### src/rtl/cpu_pkg.sv
// Shared constants and FSM state encoding for the sequential add/subtract block.
package cpu_pkg;

  localparam int unsigned DEFAULT_WIDTH = 8;
  localparam int unsigned DEFAULT_CHUNK = 2;

  typedef enum logic [1:0] {
    IDLE = 2'd0,
    RUN  = 2'd1,
    DONE = 2'd2
  } state_t;

endpackage

### src/rtl/addsub_seq_add_chunk.sv
// CHUNK-bit combinational ripple adder slice; also exposes the carry into its top bit
// so the caller can derive signed overflow on the most significant chunk.
module add_chunk #(
  parameter int CHUNK = 2
) (
  input  logic [CHUNK-1:0] a,
  input  logic [CHUNK-1:0] b,
  input  logic             c_in,
  output logic [CHUNK-1:0] s,
  output logic             c_out,
  output logic             c_msb
);

  logic [CHUNK:0] carry;

  // Bit-serial ripple through the slice, LSB first.
  always_comb begin
    carry    = '0;
    s        = '0;
    carry[0] = c_in;
    for (int unsigned i = 0; i < CHUNK; i++) begin
      s[i]       = a[i] ^ b[i] ^ carry[i];
      carry[i+1] = (a[i] & b[i]) | (carry[i] & (a[i] ^ b[i]));
    end
    c_out = carry[CHUNK];
    c_msb = carry[CHUNK-1];
  end

endmodule

### src/rtl/addsub_seq.sv
// Multi-cycle adder/subtractor: operands are latched on acceptance and summed
// CHUNK bits per clock, LSB chunk first, through a single shared add_chunk slice.
module addsub_seq
  import cpu_pkg::*;
#(
  parameter int WIDTH = DEFAULT_WIDTH,
  parameter int CHUNK = DEFAULT_CHUNK
) (
  input  logic             clk,
  input  logic             rst_n,
  input  logic             in_valid,
  output logic             in_ready,
  input  logic [WIDTH-1:0] a,
  input  logic [WIDTH-1:0] b,
  input  logic             sub,
  input  logic             c_in,
  output logic             out_valid,
  input  logic             out_ready,
  output logic [WIDTH-1:0] sum,
  output logic             c_out,
  output logic             ovf,
  output logic             zero,
  output logic             neg
);

  localparam int          SAFE_CHUNK = (CHUNK < 1) ? 1 : CHUNK;
  localparam int unsigned N          = unsigned'(WIDTH / SAFE_CHUNK);
  localparam int          IDX_W      = (N > 1) ? $clog2(N) : 1;
  localparam logic [IDX_W-1:0] LAST  = IDX_W'(N - 1);

  if (CHUNK < 1) begin : g_bad_chunk
    $error("addsub_seq: CHUNK must be at least 1");
  end else if (WIDTH % CHUNK != 0) begin : g_bad_width
    $error("addsub_seq: WIDTH must be a multiple of CHUNK");
  end

  state_t             state;
  logic [WIDTH-1:0]   a_reg;
  logic [WIDTH-1:0]   b_reg;
  logic [WIDTH-1:0]   acc;
  logic [WIDTH-1:0]   next_acc;
  logic               carry;
  logic [IDX_W-1:0]   idx;

  logic [CHUNK-1:0]   chunk_a;
  logic [CHUNK-1:0]   chunk_b;
  logic [CHUNK-1:0]   chunk_s;
  logic               chunk_cout;
  logic               chunk_cmsb;

  // Select the operand slice addressed by the current chunk index.
  always_comb begin
    chunk_a = '0;
    chunk_b = '0;
    for (int unsigned k = 0; k < N; k++) begin
      if (idx == IDX_W'(k)) begin
        chunk_a = a_reg[k*CHUNK +: CHUNK];
        chunk_b = b_reg[k*CHUNK +: CHUNK];
      end
    end
  end

  add_chunk #(.CHUNK(CHUNK)) u_add_chunk (
    .a     (chunk_a),
    .b     (chunk_b),
    .c_in  (carry),
    .s     (chunk_s),
    .c_out (chunk_cout),
    .c_msb (chunk_cmsb)
  );

  // Merge this cycle's slice result into the partial sum, so the final chunk
  // can be published in the same edge that completes it.
  always_comb begin
    next_acc = acc;
    for (int unsigned k = 0; k < N; k++) begin
      if (idx == IDX_W'(k)) begin
        next_acc[k*CHUNK +: CHUNK] = chunk_s;
      end
    end
  end

  // Control FSM with registered handshakes; published result only changes on completion.
  always_ff @(posedge clk or negedge rst_n) begin
    if (!rst_n) begin
      state     <= IDLE;
      in_ready  <= 1'b1;
      out_valid <= 1'b0;
      a_reg     <= '0;
      b_reg     <= '0;
      acc       <= '0;
      carry     <= 1'b0;
      idx       <= '0;
      sum       <= '0;
      c_out     <= 1'b0;
      ovf       <= 1'b0;
      zero      <= 1'b0;
      neg       <= 1'b0;
    end else begin
      case (state)
        IDLE: begin
          if (in_valid && in_ready) begin
            a_reg    <= a;
            b_reg    <= sub ? ~b : b;
            carry    <= c_in ^ sub;
            idx      <= '0;
            acc      <= '0;
            in_ready <= 1'b0;
            state    <= RUN;
          end
        end
        RUN: begin
          acc   <= next_acc;
          carry <= chunk_cout;
          if (idx == LAST) begin
            sum       <= next_acc;
            c_out     <= chunk_cout;
            ovf       <= chunk_cmsb ^ chunk_cout;
            zero      <= (next_acc == '0);
            neg       <= next_acc[WIDTH-1];
            out_valid <= 1'b1;
            state     <= DONE;
          end else begin
            idx <= idx + 1'b1;
          end
        end
        DONE: begin
          if (out_ready) begin
            out_valid <= 1'b0;
            in_ready  <= 1'b1;
            state     <= IDLE;
          end
        end
        default: begin
          out_valid <= 1'b0;
          in_ready  <= 1'b1;
          state     <= IDLE;
        end
      endcase
    end
  end

endmodule

### config.mk
export PLATFORM = ihp-sg13g2
export DESIGN_NAME = addsub_seq
export DESIGN_NICKNAME = d
export VERILOG_FILES = /design/src/rtl/cpu_pkg.sv /design/src/rtl/addsub_seq_add_chunk.sv /design/src/rtl/addsub_seq.sv
export SDC_FILE = /design/constraint.sdc
export NUM_CORES = 1
export LEC_CHECK = 0
export BUFFER_PORTS_ARGS = -buffer_cell sg13g2_buf_4
export CAP_MARGIN = 20
export CORE_MARGIN = 20
export CORE_UTILIZATION = 55
export DETAILED_ROUTE_END_ITERATION = 10
export GPL_ROUTABILITY_DRIVEN = 0
export PLACE_DENSITY = 0.82
export SKIP_LAST_GASP = 1
export SYNTH_ARGS = -nofsm -noshare
export SYNTH_HDL_FRONTEND = slang
export SYNTH_SLANG_ARGS = --single-unit
### constraint.sdc
create_clock -name clk -period 2.5 [get_ports clk]
set_input_delay 0.5 -clock clk [delete_from_list [all_inputs] [get_ports clk]]
set_output_delay 0.5 -clock clk [all_outputs]
set_load 0.01 [all_outputs]
==> summary.md, run 1 <==
| Metric | Value |
|---|---|
| Cell Rows | 20 |
| Maxcap violations | 0 |
| Clock skew | 6.35 ps |
| CP max FO | 8 |
| Peak supply drop | ~2.7 mV |
| Mapped Cells | around 180 |
| ANT cells | 0 |
| Relative slew slack | between 80% and 90% |
| Total congestion overflow | 0 |
| Yosys reg bits | 41 |
| CTS root buf | buf_4 |
| Area grow syn2layout | 17.6% |
| Mapped Nets | 198 |
| Worst-Skew Late Latency | between 200 and 250 ps |
| Status | finished, final reports clean |
| Synth Warn # | 1 |
| Vert. Die Dim | 121 µm |
| Post-Layout Cell Count | 230 |
| All-Layer GR Usage | 5.74% |
| Dpl hpwl | roughly 4.6 mm |
| Worst-case hold slack | ~290 ps |
| Initial antenna violation count | 0 |
| Power Density | 428 nW/µm² |
| Fillers | approximately 280 |
| Post-synthesis xor/xnor area fraction | 5.24% |
| Tcrit/Tclk final | between 50% and 60% |
| Vias per cell | ~6.0 |
| First-pass GRT wire length | roughly 9.1 mm |
| Crit path launch type | flop |
| Crit Path Class | reg -> reg |
| Post-CTS resize count | 0 |
| Area post-placement | 4060 µm² |
| Max Buffers Root-to-Sink | 2 |
| Cells after DPL | between 200 and 250 |
| H-tree Lvls | 3 |
| Compound-Gate Fraction of Synth Area | approximately 9.7% |
| Critical path required time | ~2600 ps |
| RSZ-0062 raised after global routing | false |
| Post-DRT Antenna Nets | 0 |
| Vias in the first global route | about 1500 |
| Leakage Power | between 100 and 150 nW |
| Die area | approximately 15000 µm² |
| # port buffers | 35 |
| DR WL/cell | 24.5 µm |
| Max Slew Vio Count | 0 |
| Final setup viols | 0 |
| Final #Nets | between 200 and 250 |
| DRT iter0 DRCs | 75 |
| Simple-gate share of the synthesized area | a little under an eighth |
| DR vias | 1369 |
| Actual slew at the worst max-slew pin | between 200 and 300 ps |
| Width of the chip | 121 µm |
| Endpoint type of the worst setup path | flop |
| First-pass DRT Iterations | 4 |
| Netlist Area Pre-Place | around 3600 µm² |
| Fin Setup TNS | 0 ps |
| Post-CTS Hold Fix Bufs | 0 |
| Max-fanout violation count | 0 |
| Setup bufs post-CTS | 0 |
| Tap Count | 0 |
| CTS tree | built |
| Residual DRC | 0 |
| Proportion of layout cells with a drive suffix above 1 | between 20% and 30% |
| Avg Cell Area, Syn | around 20 µm² |
| Largest family of logic cells by synthesized area | multiplexers |
| WL final | 5.63 mm |
| I/O Pins | 36 |
| Core ar. | 6100 µm² |
| Seq/Total Area, Yosys | 55.8% |
| Netlist cell types | 28 |
| FMAX | a little over 0.7 GHz |
| Sink Count | between 40 and 50 |
| CP arrival | ~1500 ps |
| Initial Utilization | roughly three fifths |
| Mux contribution to synthesized area | between 10% and 20% |
| CTS Buf Count | 9 |
| Final hold viol count | 0 |
| HP Class | reg -> reg |
| Fin area | 4230 µm² |
| Clock transition at path regs | approximately 50 ps |
| Largest net degree at the start of global routing | 9 |
| Post-layout min period | ~1400 ps |
## logic make-up (layout without fill, tap and decap cells)
group	after synthesis	count (layout)
mux	21	21
buf+inv	15	69
simple gates	51	51
xor+xnor	13	13
flops	41	41
compound gates	35	35
## metal layers
metal   part of all wire (%)  wire length, µm  global-route usage [%]
Metal2                    54             3050                    15.3
Metal3                    43             2400                    8.53
Metal4                   3.2              178                       0
Metal5                     0                0                       0
## per-stage QoR
| step | setup slack, ps | power, mW | utilization (%) |
|---|---|---|---|
| 2_1_floorplan | 1230 | 1.44 | - |
| 3_3_place_gp | 1140 | 1.52 | 66.7 |
| 3_5_place_dp | 1130 | 1.54 | 66.7 |
| 4_1_cts | 1100 | 1.82 | 69.4 |
| 5_1_grt | 1040 | 1.90 | 69.4 |
| 6_report | 1100 | 1.81 | 69.4 |
## power by group
part | internal, mW | switching, mW
Combinational | 0.205 | 0.183
Clock | 0.141 | 0.145
Sequential | 1.07 | 0.0686
Total | 1.42 | 0.397
## cell usage after synthesis, drive strengths merged
master | count | area [µm²]
a21o | 6 | 76.2
a21oi | 2 | 23.6
a22oi | 2 | 21.7
and2 | 4 | 36.3
and4 | 1 | 14.5
buf | 10 | 138
dfrbpq | 41 | 2010
inv | 5 | 27.2
mux2 | 17 | 308
mux4 | 4 | 152
nand2 | 22 | 160
nand2b | 7 | 63.5
nand3 | 1 | 9.07
nor2 | 9 | 76.2
nor2b | 2 | 18.1
nor3 | 1 | 9.07
nor4 | 1 | 10.9
o21ai | 25 | 227
or2 | 2 | 18.1
or3 | 1 | 12.7
xnor2 | 11 | 160
xor2 | 2 | 29.0
## layout by cell type, fill, tap and decap left out, types with 2 or more instances in the layout
cell type / instances
xnor2_1: 11
buf_4: 44
nand2b_1: 7
dfrbpq_1: 41
and2_1: 4
nor2b_1: 2
nor2_1: 6
mux4_1: 4
nand2_1: 22
a21o_1: 6
inv_1: 12
o21ai_1: 25
nor2_2: 3
a22oi_1: 2
xor2_1: 2
mux2_1: 17
buf_1: 13
or2_1: 2
## cell type report
| type | instances | area (µm²) | share of cell area (%) |
|---|---|---|---|
| clock buffers | 9 | 131 | 3.09 |
| clock inverters | 7 | 38.1 | 0.900 |
| inverters | 5 | 27.2 | 0.643 |
| multi-input cells | 120 | 1430 | 33.7 |
| flip-flops and latches | 41 | 2010 | 47.4 |
| repair buffers | 48 | 602 | 14.2 |
## path summary, 6_finish.rpt
path / startpoint / to / slack [ps] / cells past startpoint
max reg2reg: idx[0] / zero / 1100 / 5
min reg2reg: b_reg[3] / b_reg[3] / 290 / 2
max in group asynchronous: rst_n / acc[3] / 1490 / 3
max: idx[0] / zero / 1100 / 5
min in group asynchronous: rst_n / idx[1] / 490 / 1
min: b_reg[3] / b_reg[3] / 290 / 2
## critical path, cell delays in order (launching register included)
cell      delay [ps]
dfrbpq_1         340
mux4_1           350
nor2_2           110
nor2_2            70
xnor2_1          240
a21o_1           180
No activity file was read; power rests on OpenSTA's default activity.
==> run 2, diff against run 1 <==
- ABC_AREA: unset -> 1
- CORE_ASPECT_RATIO: unset -> 1.75
- PLACE_DENSITY: 0.82 -> 0.81
- clock period: 2.5 -> 1.4 ns (I/O delays scaled with it)
==> summary.md, run 2 <==
| Metric | Value |
|---|---|
| Status | finished, violations left |
| Failing checks | negative setup slack |
| Crit path max-delay cell type | dfrbpq_2 |
| Wire length on Metal4 | 424 µm (+140%) |
| Seq/Total Area, Yosys | 51.3% (-4.5 points) |
| CTS Buf Count | 9 (unchanged) |
| Cell Rows | 29 (+45%) |
| CP delay by family, top | simple AND/OR/NAND/NOR gates |
| Largest family of logic cells by synthesized area | simple AND/OR/NAND/NOR gates |
| Width of the chip | 105 µm (-14%) |
| Tcrit/Tclk final | 105% (+49 points) |
| Critical path buffers and inverters | 3 (+3) |
| ANT cells | 0 (unchanged) |
| Post-layout min period | 1470 ps (+64.7 ps) |
| Vias in the first global route | 1862 (+28%) |
| DRT iter0 DRCs | 150 (+100%) |
| Commonest non-fill, non-tap cell in the layout | nand2_1 |
| Critical path required time | 1510 ps (-1090 ps) |
| Max-fanout violation count | 0 (unchanged) |
| Clock transition at path regs | 40 ps (about the same) |
| Area of the multi-input gates | 1690 µm² (+18%) |
| Initial Utilization | 56.9% (-2.2 points) |
| Proportion of layout cells with a drive suffix above 1 | 24.3% (+3.4 points) |
| Min setup slack post-route | -69.0 ps (-1160 ps) |
| Mapped Nets | 280 (+41%) |
| FMAX | 0.681 GHz (-4.4%) |
| Area post-placement | 4650 µm² (+15%) |
| H-tree Lvls | 3 (unchanged) |
| Synth Warn # | 1 (unchanged) |
| Simple-gate share of the synthesized area | 23.5% (+12 points) |
| Clock skew | 4.52 ps (-1.84 ps) |
| Netlist Area Pre-Place | 4010 µm² (+11%) |
| Tap Count | 0 (unchanged) |
| Reg2reg path depth | 16 (+11) |
| Mux contribution to synthesized area | 4.12% (-8.7 points) |
| Largest net degree at the start of global routing | 9 (unchanged) |
| Most frequent cells in the layout | nand2_1, buf_4, dfrbpq_1, inv_1, buf_1 |
| Actual slew at the worst max-slew pin | 264 ps (-11.7 ps) |
| Yosys reg bits | 42 (+2.4%) |
| Min-Delay Path Depth | 3 (+1) |
| CP most frequent cell | nand2_2 |
| RSZ-0062 raised after global routing | true |
| All-Layer GR Usage | 6.69% (+0.95 points) |
| Area grow syn2layout | 23.8% |
| Initial antenna violation count | 0 (unchanged) |
| Mapped Cells | 258 (+47%) |
| HP Class | in -> reg |
| Max Buffers Root-to-Sink | 2 (unchanged) |
| CP arrival | 1580 ps (+80 ps) |
| Routed length on Metal3 | 2.68 mm (+12%) |
| Reg2reg end | zero |
| Avg Cell Area, Syn | 15.5 µm² (-24%) |
| Sink Count | 42 (+2.4%) |
| Endpoint type of the worst setup path | flop |
| Largest stage delay, worst path | 190 ps (-160 ps) |
| Share of the synthesized area in the top cell type | 51.3% (-4.5 points) |
| Final hold viol count | 0 (unchanged) |
| Post-DRT Antenna Nets | 0 (unchanged) |
| Most common cell in the netlist | nand2_1 |
| Relative slew slack | 89.5% (+0.47 points) |
| # port buffers | 35 (unchanged) |
| Vias per cell | 5.70 (-4.3%) |
| Post-synthesis xor/xnor area fraction | 3.98% (-1.3 points) |
| Maxcap violations | 0 (unchanged) |
| Reg-to-reg startpoint | idx[1] |
| CP max FO | 8 (unchanged) |
| Cell taking the most area after synthesis | dfrbpq_1 |
| CTS tree | built |
| Metal2 WL | 4.09 mm (+34%) |
| Worst-Skew Late Latency | 230 ps (about the same) |
| Hold_sp | a[3] |
| Final #Nets | 360 (+46%) |
| I/O Pins | 36 (unchanged) |
| Residual DRC | 0 (unchanged) |
| Crit Path Class | reg -> reg |
| Fillers | 353 (+25%) |
| First-pass GRT wire length | 11.5 mm (+26%) |
| WL final | 7.22 mm (+28%) |
| CTS root buf | buf_4 |
| Die area | 16000 µm² (+9.4%) |
| Top cells by area, synth | dfrbpq_1, nand2_1, o21ai_1, inv_1, mux2_1 |
| Top post-synthesis cells by count | nand2_1, dfrbpq_1, inv_1 |
| Compound-Gate Fraction of Synth Area | 9.73% (+0.051 points) |
| Reg2reg setup slack | -70 ps (-1160 ps) |
| Most used flip-flop cell after synthesis | dfrbpq_1 |
| Max Used Layer | Metal5 |
| Post-CTS Hold Fix Bufs | 0 (unchanged) |
| DR vias | 1949 (+42%) |
| Hold EP | a_reg[3] |
| Crit-path cells | buf_8 -> nor2_2 -> nand2_2 -> o21ai_1 -> inv_1 -> nand2_2 -> nand2_2 -> nand2_2 -> xnor2_1 -> buf_2 -> nand2_2 -> nand2_2 -> nand2_2 -> nor2_2 -> nand2_1 -> nand2_1 |
| DR WL/cell | 21.1 µm (-14%) |
| Total congestion overflow | 0 (unchanged) |
| Sequential Area | 2060 µm² (+2.6%) |
| Max Slew Vio Count | 0 (unchanged) |
| First-pass DRT Iterations | 4 (unchanged) |
| Netlist cell types | 26 (-7.1%) |
| Vert. Die Dim | 153 µm (+27%) |
| Fin area | 4960 µm² (+17%) |
| Dpl hpwl | 5.71 mm (+25%) |
| Core ar. | 7050 µm² (+16%) |
| Crit path launch type | flop |
| Final setup viols | 5 (+5) |
## run 2: changes by cell type after synthesis, moves of 9 or more
cell / previous run / this run
nand3_1: 1 / 11
inv_1: 5 / 29
a21oi_1: 1 / 12
nor2_1: 6 / 19
mux2_1: 17 / 8
nand2_1: 22 / 57
nand2_2: 0 / 9
## run 2: cell type report
class	count	area share, %
clock buffers	9	2.63
multi-input cells	177	34.0
clock inverters	6	0.658
repair buffers	77	17.5
inverters	31	3.69
flip-flops and latches	42	41.5
## run 2: how the worst max path moves through the flow
stage,start,end,slack (ps),cells past startpoint
after floorplan,idx[1],zero,140,16
after global placement,idx[0],zero,-60,11
after detailed placement,idx[0],zero,-110,12
after CTS,idx[1],zero,1,16
after global routing,idx[1],zero,-190,16
final,idx[1],zero,-70,16
## run 2: cell families (layout without fill, tap and decap cells)
logic type	Yosys count	count (layout)
xor gates and xnor gates	11	11
AOI/OAI and AO/OA	42	42
muxes	9	9
DFF	42	42
and+or+nand+nor	115	115
buffers and inverters	39	123
## run 2: worst reg2reg max path: stages (launching register included)
cell,delay (ps)
dfrbpq_2,190
buf_8,90
nor2_2,150
nand2_2,80
o21ai_1,70
inv_1,70
nand2_2,50
nand2_2,80
nand2_2,50
xnor2_1,130
buf_2,130
nand2_2,50
nand2_2,50
nand2_2,50
nor2_2,50
nand2_1,50
nand2_1,30
## run 2: metrics by stage
step | util (%) | setup slack [ps] | TNS [ps] | hold slack, ps | instances
global placement | 66.0 | -60.8 | -76.8 | 277 | 314
finish | 70.4 | -69.0 | -122 | 228 | 342
CTS | 69.6 | 1.40 | 0 | 223 | 337
floorplan | - | 136 | 0 | 265 | 258
detailed placement | 66.0 | -114 | -254 | 281 | 314
global route | 70.4 | -191 | -1120 | 202 | 342
## run 2: repair_timing
action / in CTS / in global routing
hold endpoints to repair: 0 / 0
cloned: 0 / 0
pin swaps: 3 / 4
setup endpoints to repair: 5 / 14
setup buffers: 8 / 7
gates resized for setup: 5 / 6
## run 2: metal layers
layer	vias up	GRT usage, %
Metal1	1015	-
Metal2	872	19.5
Metal3	60	8.56
Metal4	2	0.0912
Metal5	-	0
Power of run 2 is left out: the tool's default activity adds up to more than one toggle a clock period on the data nets, which glitch-free logic cannot reach.
==> run 3, diff against run 2 <==
- ABC_AREA: 1 -> unset
- CELL_PAD_IN_SITES_DETAIL_PLACEMENT: unset -> 1
- CELL_PAD_IN_SITES_GLOBAL_PLACEMENT: unset -> 1
- CORE_UTILIZATION: 55 -> 46
- PLACE_DENSITY: 0.81 -> 0.83
==> summary.md, run 3 (same netlist as run 1, synthesis figures left out) <==
| Metric | Value |
|---|---|
| Clock skew | 4.81 ps (+0.291 ps) |
| Sink Count | 41 (-2.4%) |
| Die area | 16800 µm² (+4.9%) |
| Commonest non-fill, non-tap cell in the layout | buf_4 |
| Actual slew at the worst max-slew pin | 274 ps (+10.6 ps) |
| Final #Nets | 253 (-30%) |
| Cell Rows | 30 (+3.4%) |
| Max Buffers Root-to-Sink | 2 (unchanged) |
| CP max FO | 7 (-1) |
| Endpoint type of the worst setup path | flop |
| CTS Buf Count | 9 (unchanged) |
| Final hold viol count | 0 (unchanged) |
| First-pass GRT wire length | 10.1 mm (-12%) |
| Core ar. | 7510 µm² (+6.5%) |
| Fin Setup TNS | 0 ps (+122 ps) |
| Largest stage delay, worst path | 340 ps (+150 ps) |
| Initial Utilization | 47.9% (-8.9 points) |
| Sequential Area | 2010 µm² (-2.6%) |
| H-tree Lvls | 3 (unchanged) |
| Largest net degree at the start of global routing | 9 (unchanged) |
| DR vias | 1427 (-27%) |
| FMAX | 0.769 GHz (+13%) |
| DR WL/cell | 27.9 µm (+32%) |
| DRT iter0 DRCs | 99 (-34%) |
| Crit Path Class | reg -> reg |
| Reg2reg setup slack | 100 ps (+170 ps) |
| CTS tree | built |
| Max Slew Vio Count | 0 (unchanged) |
| # port buffers | 35 (unchanged) |
| Vias per cell | 6.05 (+6.1%) |
| I/O Pins | 36 (unchanged) |
| Tap Count | 0 (unchanged) |
| All-Layer GR Usage | 5.78% (-0.91 points) |
| Leakage Power | about 200 nW |
| Relative slew slack | 89.1% (-0.42 points) |
| RSZ-0062 raised after global routing | false |
| Tcrit/Tclk final | 92.9% (-12 points) |
| Final setup viols | 0 (-5) |
| Vias in the first global route | 1447 (-22%) |
| Crit path max-delay cell type | mux4_1 |
| Clock transition at path regs | 40 ps (about the same) |
| Min setup slack post-route | 99.7 ps (+169 ps) |
| Min-Delay Path Depth | 2 (-1) |
| Most frequent cells in the layout | buf_4, dfrbpq_1, o21ai_1, nand2_1, buf_1 |
| Post-CTS Hold Fix Bufs | 0 (unchanged) |
| Max-fanout violation count | 0 (unchanged) |
| Width of the chip | 107 µm (+2.2%) |
| Power Density | between 700 and 800 nW/µm² |
| Crit-path cells | mux4_1 -> xor2_1 -> xnor2_1 -> nand2b_1 -> o21ai_1 |
| CP arrival | 1400 ps (-180 ps) |
| HP Class | in -> reg |
| First-pass DRT Iterations | 4 (unchanged) |
| Vert. Die Dim | 157 µm (+2.7%) |
| WL final | 6.59 mm (-8.7%) |
| Area grow syn2layout | 18.9% |
| Peak supply drop | 4.97 mV |
| Proportion of layout cells with a drive suffix above 1 | 20.8% (-3.5 points) |
| Total power | about 3.3 mW |
| Pre-CTS setup slack | 52.8 ps (+167 ps) |
| Post-DRT Antenna Nets | 0 (unchanged) |
| Worst-Skew Late Latency | 230 ps (about the same) |
| Fin area | 4280 µm² (-14%) |
| Area post-placement | 4100 µm² (-12%) |
| Fillers | 484 (+37%) |
| ANT cells | 0 (unchanged) |
| Residual DRC | 0 (unchanged) |
| Initial antenna violation count | 0 (unchanged) |
| Total congestion overflow | 0 (unchanged) |
| Post-layout min period | 1300 ps (-169 ps) |
| CTS root buf | buf_4 |
| Area of the multi-input gates | 1430 µm² (-15%) |
| Status | finished, final reports clean |
| Reg2reg path depth | 5 (-11) |
| Crit path launch type | flop |
| Maxcap violations | 0 (unchanged) |
| Dpl hpwl | 5.36 mm (-6.2%) |
| Critical path required time | 1500 ps (about the same) |
## run 3: routing by layer
| layer | wire [µm] | global-route usage, % | vias up |
|---|---|---|---|
| Metal5 | 0 | 0 | - |
| Metal4 | 138 | 0 | 0 |
| Metal3 | 2310 | 7.13 | 26 |
| Metal2 | 4140 | 17.2 | 641 |
| Metal1 | - | - | 760 |
## run 3: repair_timing
item	CTS	global route
gates resized for setup	0	0
setup buffers	0	2
setup endpoints to repair	0	1
## run 3: final timing paths
kind | startpoint | end
min reg2reg | b_reg[1] | b_reg[1]
max reg2reg | idx[0] | acc[0]
min in group asynchronous | rst_n | b_reg[7]
max | idx[0] | acc[0]
max in group asynchronous | rst_n | sum[1]
min | a[7] | a_reg[7]
## run 3: final cells by class
cell class | instances | share of cell area (%)
Sequential cell | 41 | 46.9
Multi-Input combinational cell | 120 | 33.3
Timing Repair Buffer | 54 | 15.1
Inverter | 5 | 0.636
Clock inverter | 7 | 0.891
Clock buffer | 9 | 3.05
## run 3: critical path, delay by kind of cell (launching register included)
kind                      cells  cell delay, ps
AOI/OAI and AO/OA             1             110
xor gates and xnor gates      2             270
DFF                           1             310
muxes                         1             340
and+or+nand+nor               1             140
## run 3: power breakdown
part           internal [mW]  switching (mW)
Combinational          0.395           0.349
Sequential              1.91           0.125
Clock                  0.251           0.263
Total                   2.56           0.738
## run 3: metrics by stage
| stage | hold WS (ps) | util [%] | std cells |
|---|---|---|---|
| floorplan | 262 | - | 176 |
| global placement | 274 | 54.5 | 218 |
| detailed placement | 280 | 54.5 | 218 |
| CTS | 238 | 56.8 | 234 |
| global route | 221 | 57.0 | 236 |
| finish | 247 | 57.0 | 236 |
